### src/rtl/seg_pair_encoder.sv
// seg_pair_encoder
//   Converts a 7-bit binary value to two seven-segment digits (tens, ones).
//   A bit-serial double-dabble engine builds the BCD digits. The result is then
//   encoded and held in a register that feeds the two-digit display multiplexer.
//
//   Parameter
//     SEG_INVERT  0: segments are active-high; 1: every output bit is inverted
//                 (common-anode displays)
//   Optional build macro
//     LEADING_ZERO_BLANK_EN  blanks the tens digit when it is 0 and err is 0
//   Ports
//     clk       rising-edge clock
//     rst       synchronous reset, active low
//     start     conversion request (only taken in IDLE)
//     value     binary value, latched together with start
//     busy      high while a conversion is running
//     done      one-cycle pulse when both7seg is updated
//     err       the last accepted value was > 99 (held until the next result)
//     both7seg  [13:7] tens digit, [6:0] ones digit, bit order a..g = 6..0
module seg_pair_encoder #(
  parameter bit SEG_INVERT = 1'b0
) (
  input  logic        clk,
  input  logic        rst,
  input  logic        start,
  input  logic [6:0]  value,
  output logic        busy,
  output logic        done,
  output logic        err,
  output logic [13:0] both7seg
);

  typedef enum logic [1:0] {IDLE, CONV, ENC} state_t;

  localparam logic [13:0] INV_MASK = {14{SEG_INVERT}};

  state_t      state;
  logic [6:0]  shreg;
  logic [6:0]  val_lat;
  logic [7:0]  bcd;
  logic [2:0]  cnt;

  logic [3:0]  ones_adj;
  logic [2:0]  tens_adj_lo;
  logic [13:0] pat;

  function automatic logic [6:0] digit_seg(input logic [3:0] d);
    case (d)
      4'd0:    digit_seg = 7'h7E;
      4'd1:    digit_seg = 7'h30;
      4'd2:    digit_seg = 7'h6D;
      4'd3:    digit_seg = 7'h79;
      4'd4:    digit_seg = 7'h33;
      4'd5:    digit_seg = 7'h5B;
      4'd6:    digit_seg = 7'h5F;
      4'd7:    digit_seg = 7'h70;
      4'd8:    digit_seg = 7'h7F;
      4'd9:    digit_seg = 7'h7B;
      default: digit_seg = 7'h00;
    endcase
  endfunction

  // Double-dabble add-3 correction.  The tens nibble's MSB is shifted out
  // by the following left shift, so only its low 3 bits are kept; those
  // depend only on the low 3 bits of the operands.
  always_comb begin
    ones_adj    = (bcd[3:0] >= 4'd5) ? bcd[3:0] + 4'd3 : bcd[3:0];
    tens_adj_lo = (bcd[7:4] >= 4'd5) ? bcd[6:4] + 3'd3 : bcd[6:4];
  end

  // Display pattern, before the inversion mask is applied.
  always_comb begin
    pat = {digit_seg(bcd[7:4]), digit_seg(bcd[3:0])};
`ifdef LEADING_ZERO_BLANK_EN
    if (bcd[7:4] == 4'd0) pat[13:7] = 7'h00;
`else
`endif
    // Out-of-range values show a dash on both digits.
    if (val_lat > 7'd99) pat = {7'h01, 7'h01};
  end

  always_ff @(posedge clk) begin
    if (!rst) begin
      state    <= IDLE;
      shreg    <= '0;
      val_lat  <= '0;
      bcd      <= '0;
      cnt      <= '0;
      busy     <= 1'b0;
      done     <= 1'b0;
      err      <= 1'b0;
      both7seg <= INV_MASK;
    end else begin
      case (state)
        IDLE: begin
          done <= 1'b0;
          if (start) begin
            shreg   <= value;
            val_lat <= value;
            bcd     <= '0;
            cnt     <= '0;
            busy    <= 1'b1;
            state   <= CONV;
          end
        end
        CONV: begin
          // Shift {bcd, shreg} left by one after the add-3 correction.
          bcd   <= {tens_adj_lo, ones_adj, shreg[6]};
          shreg <= {shreg[5:0], 1'b0};
          cnt   <= cnt + 3'd1;
          if (cnt == 3'd6) state <= ENC;
        end
        ENC: begin
          both7seg <= pat ^ INV_MASK;
          err      <= (val_lat > 7'd99);
          done     <= 1'b1;
          busy     <= 1'b0;
          state    <= IDLE;
        end
        default: state <= IDLE;
      endcase
    end
  end

endmodule

### config.mk
export PLATFORM = asap7
export DESIGN_NAME = seg_pair_encoder
export DESIGN_NICKNAME = d
export VERILOG_FILES = /design/src/rtl/seg_pair_encoder.sv
export SDC_FILE = /design/constraint.sdc
export NUM_CORES = 1
export LEC_CHECK = 0
export BUFFER_PORTS_ARGS = -buffer_cell BUFx2_ASAP7_75t_R
export CORE_UTILIZATION = 25
export CORNER = BC
export DETAILED_ROUTE_END_ITERATION = 12
export GPL_ROUTABILITY_DRIVEN = 0
export PLACE_DENSITY = 0.4
export SYNTH_ARGS = -nofsm -noshare
export SYNTH_HDL_FRONTEND = slang
export SYNTH_SLANG_ARGS = --single-unit
### constraint.sdc
# times in ps, capacitances in fF
create_clock -name clk -period 245 [get_ports clk]
set_input_delay 61.25 -clock clk [delete_from_list [all_inputs] [get_ports clk]]
set_output_delay 61.25 -clock clk [all_outputs]
set_load 2 [all_outputs]
Yosys cells after proc, flatten, opt, wreduce, memory -nomap -nowiden --
Memory sizes are Yosys's and may differ from the RTL's. A register that Yosys moved wholly into a read port is not among the register bits. Index checks and enable logic that the tools add are counted.
Storage, ports and cells: bits in registers 44, word-level logic and storage cells 48, bits in read-only memories 224, memories 2, output and inout bits 17, input port bits 10
Cells by class: $lt $le $gt $ge 3, $add $sub $neg 3, reductions and logical operators 7, eq/ne operators 5, multiplexer cells 19
Memories:
- (name not given) | words 16, width 7, read ports 1, clocked after memory_dff 1, wr ports 0, RTL line 48 | case (d)
- (name not given) | words 16, width 7, read ports 1, clocked after memory_dff 1, wr ports 0, RTL line 48
Operators with widths (number):
- $mux W4 | 5
- $pmux W8 S2 | 1
- $mux W14 | 1
- $pmux W7 S2 | 1
- $ge A4 B3 Y1 const B | 2
- $mux W8 | 1
- $reduce_and A2 Y1 | 4
- $gt A7 B7 Y1 const B | 1
- $mux W7 | 1
- $mux W3 | 2
- $pmux W3 S2 | 1
- $add A4 B2 Y4 const B | 1
- $mux W2 | 2
- $ne A2 B2 Y1 const B | 2
- $pmux W1 S2 | 2
- $pmux W2 S2 | 1
- $reduce_bool A2 Y1 | 2
- $add A3 B1 Y3 const B | 1
- $add A3 B2 Y3 const B | 1
- $eq A3 B3 Y1 const B | 1
- $eq A2 B1 Y1 const B | 1
- $eq A2 B2 Y1 const B | 1
- $logic_not A2 Y1 | 1
- $mux W1 | 1

Depth between registers and ports, before layout --
Gate-level depths: netlist of run 1.
depth after elaboration 5, depth in mapped cells 9, gate-level depth less buffers 6

Worst setup path after synthesis of run 1 --
OpenSTA, ideal clock, no wires.
kind reg-to-reg, start register state[0], end register (tool-made name), data arrival time 185.5 ps, period minus slack after synthesis 200.7 ps, library setup time 15.1 ps, slack 44.3 ps, required time 229.9 ps, stages on the path, launching flop included 9, buffers on the path 2, cell sequence DFFHQNx1 -> BUFx6f -> INVx8 -> OAI21x1 -> BUFx6f -> AOI221x1 -> AND3x1 -> OA211x2 -> NOR3x1
RTL lines:
- start, declared | RTL line 37 | state_t state;
- start signal, assigned | RTL line 84 | state <= IDLE;
- start signal, assigned | RTL line 103 | state <= CONV;
- start signal, assigned | RTL line 111 | if (cnt == 3'd6) state <= ENC;

==> flow_metrics.env, run 1 <==
export IMPL_status="completed"
export IMPL_required_ps=281
export IMPL_ys_seq_elements=56
export IMPL_crit_buf_inv=1
export IMPL_period_minus_slack_ps=207
export IMPL_fin_crit_sh=0.845
export IMPL_leakage_uw=0.0256
export IMPL_placed_area_um2=41.1
export IMPL_fin_ws_ps=38.1
export IMPL_seq_area_frac_synth=0.440
export IMPL_n_antenna_cell=0
export IMPL_grt_pass1_wl_um=1060
export IMPL_drtAntennaViolNets=0
export IMPL_vias=2388
export IMPL_path_delay_family="simple AND/OR/NAND/NOR gates"
export IMPL_yosysWarnings=1
export IMPL_ir_drop_mv=3.90
export IMPL_clkSlewWorstSetupHoldPaths_ps=25
export IMPL_grt_ovfl_total=0
export IMPL_setup_violations_final=0
export IMPL_wirelength_um=653
export IMPL_pin_count=27
export IMPL_vias_per_cell=6.25
export IMPL_cellPowerDensity_nw_per_um2=16000
export IMPL_hold_end="both7seg[1]"
export IMPL_post_cts_setup_buffers=0
export IMPL_crit_path_end_kind="register"
export IMPL_ys_flop_type="DFFHQNx1"
export IMPL_hpwlAfterDp_um=477
export IMPL_core_area_um2=144
export IMPL_die_h_um=14.2
export IMPL_timing_fmax_mhz=4830
export IMPL_rows=44
export IMPL_cp_cell_sequence="BUFx3 > AND4x2 > AOI221x1 > OR2x4 > AO21x1 > AOI21x1"
export IMPL_skew_ps=4.32
export IMPL_tritoncts="built"
export IMPL_worstMarginPinSlew_ps=71.8
export IMPL_critical_path_slowest_cell="DFFHQNx1"
export IMPL_area_growth_pct=14.7
export IMPL_hold_depth=1
export IMPL_grt_max_degree=30
export IMPL_finalMaxSlewViolations=0
export IMPL_cts_buffers=5
export IMPL_syn_inst=266
export IMPL_worstPathMaxFanout=7
export IMPL_rr_worst_depth=6
export IMPL_postCtsHoldBufs=0
export IMPL_layout_common_cells="DFFHQNx1 (56), INVx1 (31), BUFx2 (26)"
export IMPL_synth_area_per_cell_um2=0.140
export IMPL_fin_nets=303
export IMPL_htree_levels=2
export IMPL_hold_violations=0
export IMPL_final_area_um2=42.6
export IMPL_ys_async_sr_fraction=0
export IMPL_cts_root_buf="BUFx4"
export IMPL_syn_nets=276
export IMPL_arrival_ps=243
export IMPL_dpl_worst_slack_ps=22.5
export IMPL_post_cts_resized=0
export IMPL_max_cap_violations=0
export IMPL_synthDistinctLibCells=35
export IMPL_dieArea_um2=201
export IMPL_wire_per_inst_um=1.71
export IMPL_drc=0
export IMPL_slowest_delay_ps=56
export IMPL_die_w_um=14.2
export IMPL_grt_pass1_vias=2247
export IMPL_regToRegSetupSlack_ps=38
export IMPL_grt_usage=0.0424
export IMPL_cts_buffer_depth=2
export IMPL_clock_sinks=56
export IMPL_start_util=0.257
export IMPL_port_buffers=26
export IMPL_critical_path_class="register to register"
export IMPL_hold_class="register to register"
export IMPL_start_kind="register"
export IMPL_synth_area_um2=37.1
export IMPL_fin_tns_setup_ps=0
export IMPL_fill_cells=667
export IMPL_drt_iter0_drc=67
export IMPL_grt_setup_unrepaired="false"
export IMPL_mostFrequentLayoutCell="DFFHQNx1"
export IMPL_slew_headroom=0.776
export IMPL_clk_latency_ps=47
export IMPL_final_layout_size_suffix_gt1_frac=0.327
export IMPL_r2r_start="state[1]"
export IMPL_first_pass_iters=3
[through the flow]
step                utilization  hold slack (ps)  total power, uW  cells
floorplan                     -             31.8              433    266
global placement          0.285             32.1              443    374
detailed placement        0.285             32.3              442    374
CTS                       0.295             30.4              689    382
global route              0.295             31.2              701    382
finish                    0.295             29.3              681    382
[report_power, final]
part	leakage (uW)	switching, uW	internal (uW)
Clock	0.00116	118	135
Sequential	0.00869	8.90	354
Combinational	0.0157	36.1	28.3
[synthesized netlist by cell type, types with 5 or more instances]
cell type / number / share of area
AOI211x1: 7 / 0.033
DFFHQNx1: 56 / 0.44
NOR2x1: 8 / 0.019
OAI22x1: 13 / 0.051
AND3x1: 9 / 0.021
AO21x1: 15 / 0.035
AOI21x1: 8 / 0.025
OA21x2: 6 / 0.016
OA211x2: 20 / 0.063
BUFx2: 12 / 0.024
NAND2x1: 24 / 0.057
AND2x2: 11 / 0.026
OR3x1: 6 / 0.014
OAI21x1: 5 / 0.016
INVx1: 31 / 0.037
[worst max path at each step]
| stage | from | to | slack (ps) | cells after the start |
|---|---|---|---|---|
| floorplan | state[0] | register | 44 | 8 |
| global placement | rst | register | 23 | 7 |
| detailed placement | rst | register | 23 | 7 |
| CTS | state[1] | register | 38 | 6 |
| global route | state[1] | register | 33 | 6 |
| finish | state[1] | register | 38 | 6 |
[layer usage]
layer | vias to the layer above | GRT usage | part of all wire | wire, um
M1 | 979 | - | - | -
M2 | 1298 | 0.0945 | 0.43 | 282
M3 | 85 | 0.0817 | 0.47 | 309
M4 | 26 | 0.0130 | 0.047 | 31
M5 | 0 | 0.0182 | 0.044 | 29
M6 | 0 | 0 | 0 | 0
M7 | - | 0 | 0 | 0
[worst register-to-register path, delay by kind of cell, from the launching register on]
kind | cells | stage delay, ps
simple gates | 2 | 64
flops | 1 | 56
compound gates | 3 | 55
buf+inv | 1 | 25
[kinds of logic (layout without fill, tap and decap cells)]
family / Yosys count / after routing / synth area share
XOR/XNOR: 3 / 3 / 0.0130
AO/OA/AOI/OAI: 83 / 83 / 0.277
AND/OR/NAND/NOR: 74 / 74 / 0.187
flip-flops: 56 / 56 / 0.440
buffers and inverters: 50 / 78 / 0.0829
[final cells by class]
cell class                 instances  area, um^2  area share
clock buffer                       7        1.18      0.0277
clock inverter                     1       0.321     0.00753
inverter                          33        1.56      0.0366
multi-input combinational        160        17.7       0.416
sequential                        56        16.3       0.383
tap                               88        2.57      0.0603
timing repair buffer              37        2.92      0.0685
No activity file was read; power rests on OpenSTA's default activity.
==> run 2: changes to the inputs <==
- PLACE_DENSITY: 0.4 -> 0.42
- clock period: 245 -> 170 ps (I/O delays scaled with it)
==> run 2 against run 1 <==
The run now ends with negative setup slack unresolved. Clock power rose by 37%. Critical path type unchanged. Non-clock buffer count rose by 47. Hold slack got worse by 12 ps. Die area did not move.
==> flow_metrics.env, run 2 (same netlist as run 1, synthesis figures left out) <==
export IMPL_tritoncts="built"
export IMPL_vias_per_cell=5.79
export IMPL_port_buffers=26
export IMPL_setup_violations_final=14
export IMPL_crit_path_end_kind="register"
export IMPL_power_uw=989
export IMPL_r2r_start="bcd[0]"
export IMPL_grt_max_degree=22
export IMPL_post_place_cells=407
export IMPL_fin_nets=350
export IMPL_arrival_ps=222
export IMPL_core_area_um2=144
export IMPL_clk_latency_ps=45
export IMPL_layout_common_cells="DFFHQNx1 (54), BUFx3 (42), INVx1 (29)"
export IMPL_regToRegSetupSlack_ps=-16
export IMPL_start_kind="register"
export IMPL_wire_per_inst_um=1.61
export IMPL_skew_ps=2.83
export IMPL_hold_end="val_lat[4]"
export IMPL_fin_crit_sh=1.10
export IMPL_cts_buffer_depth=2
export IMPL_mostFrequentLayoutCell="DFFHQNx1"
export IMPL_hold_path_startpoint="value[4]"
export IMPL_hold_class="input pin to register"
export IMPL_violations="negative setup slack"
export IMPL_ir_drop_mv=5.11
export IMPL_gr_max_usage_layer="M2"
export IMPL_grt_ovfl_total=0
export IMPL_hold_depth=2
export IMPL_final_layout_size_suffix_gt1_frac=0.441
export IMPL_htree_levels=2
export IMPL_grt_pass1_wl_um=1100
export IMPL_drc=0
export IMPL_drtAntennaViolNets=0
export IMPL_clock_sinks=56
export IMPL_worstMarginPinSlew_ps=51.3
export IMPL_grt_setup_unrepaired="true"
export IMPL_first_pass_iters=3
export IMPL_cts_buffers=5
export IMPL_finalMaxSlewViolations=0
export IMPL_die_h_um=14.2
export IMPL_multi_input_area_um2=18.1
export IMPL_area_growth_pct=28.0
export IMPL_final_area_um2=47.5
export IMPL_leakage_uw=0.0330
export IMPL_slew_headroom=0.840
export IMPL_rows=44
export IMPL_hold_violations=0
export IMPL_wirelength_um=690
export IMPL_vias=2476
export IMPL_clkSlewWorstSetupHoldPaths_ps=22
export IMPL_worstPathMaxFanout=7
export IMPL_grt_pass1_vias=2233
export IMPL_die_w_um=14.2
export IMPL_grtUsagem4=0.0188
export IMPL_grt_use_m2=0.104
export IMPL_pin_count=27
export IMPL_critical_path_class="register to register"
export IMPL_regArea_um2=16.4
export IMPL_status="complete, but fails checks"
export IMPL_fin_util=0.329
export IMPL_rr_worst_depth=7
export IMPL_timing_fmax_mhz=5370
export IMPL_dieArea_um2=201
export IMPL_cellPowerDensity_nw_per_um2=20800
export IMPL_cts_root_buf="BUFx4"
export IMPL_grt_usage=0.0432
export IMPL_grt_use_m3=0.0785
export IMPL_drt_iter0_drc=36
export IMPL_start_util=0.257
export IMPL_required_ps=206
export IMPL_max_cap_violations=0
export IMPL_hold_ws_ps=17.4
export IMPL_placed_area_um2=44.5
export IMPL_period_minus_slack_ps=186
export IMPL_hpwlAfterDp_um=508
export IMPL_fin_cells=428
export IMPL_fill_cells=681
export IMPL_fin_ws_ps=-16.4
export IMPL_n_antenna_cell=0
run 2: changes by cell type in the layout (fill, tap and decap cells not counted), moves of 2 or more:
cell / previous run / this run
NAND2x1: 24 / 21
AND2x4: 1 / 3
BUFx3: 10 / 42
BUFx6f: 1 / 14
AND2x2: 11 / 9
DFFHQNx1: 56 / 54
INVx2: 1 / 3
INVx1: 31 / 29
DFFHQNx2: 0 / 2
NAND2x2: 0 / 3
BUFx2: 26 / 28
run 2: per-stage QoR:
stage / TNS (ps) / setup WS, ps
3_5_place_dp: -259 / -24.2
4_1_cts: -140 / -16.7
2_1_floorplan: -240 / -30.2
6_report: -131 / -16.4
5_1_grt: -237 / -23.0
3_3_place_gp: -247 / -22.9
run 2: report_power, final:
| group | leakage (uW) | internal [uW] | total [uW] | switching (uW) |
|---|---|---|---|---|
| Clock | 0.00107 | 189 | 347 | 159 |
| Sequential | 0.00877 | 511 | 524 | 13.0 |
| Combinational | 0.0232 | 60.5 | 118 | 57.1 |
run 2: worst max-delay path: stages, from the launching register on:
cell and delay, ps:
DFFHQNx2 50, AO21x1 18, XNOR2x2 26, AO32x1 25
BUFx6f 17, AO21x1 16, AO21x1 16, AOI21x1 9
run 2: final cells by class:
type	count	share of cell area
Clock buffer	7	0.0248
Inverter	33	0.0334
Tap cell	88	0.0540
Timing Repair Buffer	84	0.163
Sequential cell	56	0.344
Multi-Input combinational cell	160	0.380
run 2: how the worst max path moves through the flow:
| stage | to | slack [ps] | from |
|---|---|---|---|
| 3_5_place_dp | register | -24 | state[0] |
| 4_1_cts | register | -17 | state[0] |
| 2_1_floorplan | register | -30 | state[0] |
| 5_1_grt | register | -23 | state[0] |
| 6_report | register | -16 | bcd[0] |
| 3_3_place_gp | register | -23 | state[0] |
run 2: what timing repair did:
| item | 4_1_cts | 5_1_grt |
|---|---|---|
| setup buffers | 7 | 5 |
| hold endpoints to repair | 0 | 0 |
| hold buffers | 0 | 0 |
| pin swaps | 10 | 4 |
| endpoints found under the setup margin | 20 | 33 |
| gates cloned | 0 | 3 |
| gates resized for setup | 9 | 9 |
run 2: layer usage:
layer,up-vias,wire length [um]
M5,0,11
M7,-,0
M4,10,41
M1,1072,-
M2,1339,325
M3,55,311
M6,0,0
==> run 3: changes to the inputs <==
- CTS_BUF_LIST: default -> BUFx8_ASAP7_75t_R
- CTS_CLUSTER_SIZE: default -> 25
- SETUP_SLACK_MARGIN: default -> 2.0
==> run 3 against run 2 <==
The flow still finishes with violations (negative setup slack). Worst setup slack better by 0.86 ps. Core utilization shrank 0.19 points. Via count fell by 0.93%. Wire length is 1.2% lower. Final area shrank 0.58%. Largest power group unchanged. Highest routed layer unchanged. First-iteration DRC count rose by 75%. Combinational power about the same. Critical path depth is the same. Clock skew decreased by 0.65 ps. Non-clock buffer count is 1 lower.
==> flow_metrics.env, run 3 (same netlist as run 1, synthesis figures left out) <==
export IMPL_status="complete, but fails checks"
export IMPL_violations="negative setup slack"
export IMPL_htree_levels=2
export IMPL_die_w_um=14.2
export IMPL_fin_nets=349
export IMPL_timing_fmax_mhz=5390
export IMPL_port_buffers=26
export IMPL_postCtsHoldBufs=0
export IMPL_tritoncts="built"
export IMPL_rows=44
export IMPL_layout_common_cells="DFFHQNx1 (54), BUFx3 (42), INVx1 (28)"
export IMPL_skew_ps=2.18
export IMPL_hold_class="input pin to register"
export IMPL_wire_per_inst_um=1.60
export IMPL_final_area_um2=47.3
export IMPL_critical_path_class="register to register"
export IMPL_fin_crit_sh=1.09
export IMPL_grt_usage=0.0431
export IMPL_pin_count=27
export IMPL_clk_latency_ps=38
export IMPL_fin_ws_ps=-15.5
export IMPL_arrival_ps=214
export IMPL_drt_iter0_drc=63
export IMPL_clock_sinks=56
export IMPL_cellPowerDensity_nw_per_um2=20000
export IMPL_grt_max_degree=22
export IMPL_cts_buffer_depth=2
export IMPL_drc=0
export IMPL_fin_cells=427
export IMPL_slew_headroom=0.838
export IMPL_required_ps=199
export IMPL_worstMarginPinSlew_ps=51.7
export IMPL_vias=2453
export IMPL_placed_area_um2=44.5
export IMPL_n_antenna_cell=0
export IMPL_max_cap_violations=0
export IMPL_rr_worst_depth=7
export IMPL_worstPathMaxFanout=9
export IMPL_grt_ovfl_total=0
export IMPL_crit_path_end_kind="register"
export IMPL_hold_violations=0
export IMPL_first_pass_iters=4
export IMPL_grt_pass1_vias=2226
export IMPL_cts_root_buf="BUFx8"
export IMPL_final_layout_size_suffix_gt1_frac=0.440
export IMPL_post_place_cells=407
export IMPL_clkSlewWorstSetupHoldPaths_ps=15
export IMPL_wirelength_um=682
export IMPL_drtAntennaViolNets=0
export IMPL_die_h_um=14.2
export IMPL_mostFrequentLayoutCell="DFFHQNx1"
export IMPL_finalMaxSlewViolations=0
export IMPL_setup_violations_final=13
export IMPL_grt_setup_unrepaired="true"
export IMPL_multi_input_area_um2=18.0
export IMPL_hpwlAfterDp_um=508
export IMPL_cts_buffers=5
export IMPL_dieArea_um2=201
export IMPL_hold_depth=2
export IMPL_power_uw=946
export IMPL_ir_drop_mv=5.13
export IMPL_start_kind="register"
export IMPL_leakage_uw=0.0327
export IMPL_start_util=0.257
export IMPL_core_area_um2=144
export IMPL_regArea_um2=16.4
export IMPL_area_growth_pct=27.3
export IMPL_grt_pass1_wl_um=1100
export IMPL_fill_cells=679
export IMPL_period_minus_slack_ps=186
export IMPL_vias_per_cell=5.74
==> run 3: cell count changes in the layout (fill, tap and decap cells not counted), sizes merged <==
cell,previous run,this run
INV,33,35
BUF,91,88
==> run 3: cell type report <==
cell class                 count  share of cell area
timing repair buffer          83               0.163
clock inverter                 2             0.00309
sequential                    56               0.346
clock buffer                   5              0.0185
multi-input combinational    160               0.381
inverter                      33              0.0339
tap                           88              0.0543
==> run 3: per-layer routing <==
metal / vias to the layer above / wire length [um] / part of all wire / track usage
M1: 1070 / - / - / -
M2: 1313 / 321 / 0.47 / 0.104
M3: 56 / 307 / 0.45 / 0.0780
M4: 14 / 41 / 0.060 / 0.0182
M5: 0 / 11 / 0.016 / 0.0105
M6: 0 / 0 / 0 / 0
M7: - / 0 / 0 / 0
==> run 3: repair_timing <==
item	in CTS	in global routing
setup buffers	6	5
gates cloned	0	2
pin swaps	10	2
setup endpoints to repair	20	35
resized for setup	9	9
==> run 3: stage by stage <==
| step | utilization | setup slack [ps] | hold WS (ps) | setup TNS (ps) |
|---|---|---|---|---|
| after floorplan | - | -30.2 | 31.8 | -240 |
| after global placement | 0.308 | -22.9 | 32.1 | -247 |
| after detailed placement | 0.308 | -24.2 | 32.0 | -259 |
| after CTS | 0.321 | -15.4 | 24.7 | -122 |
| after global routing | 0.327 | -22.2 | 24.0 | -217 |
| final | 0.327 | -15.5 | 25.5 | -118 |
==> run 3: worst paths after layout <==
check            from          end  slack [ps]
max          state[0]     register         -16
min          value[4]   val_lat[4]          25
max reg2reg  state[0]     register         -16
min reg2reg  register  both7seg[4]          32
==> run 3: worst max-delay path: stages, from the launching register on <==
cell and delay, ps:
DFFHQNx2 54, INVx8 12, OAI21x1 18, AO32x1 33
BUFx6f 17, AO21x1 16, AO21x1 16, AOI21x1 9
==> run 3: where the power goes <==
part | internal [uW] | switching [uW] | total (uW)
sequential | 514 | 13.0 | 527
clock | 140 | 163 | 303
combinational | 59.7 | 56.5 | 116
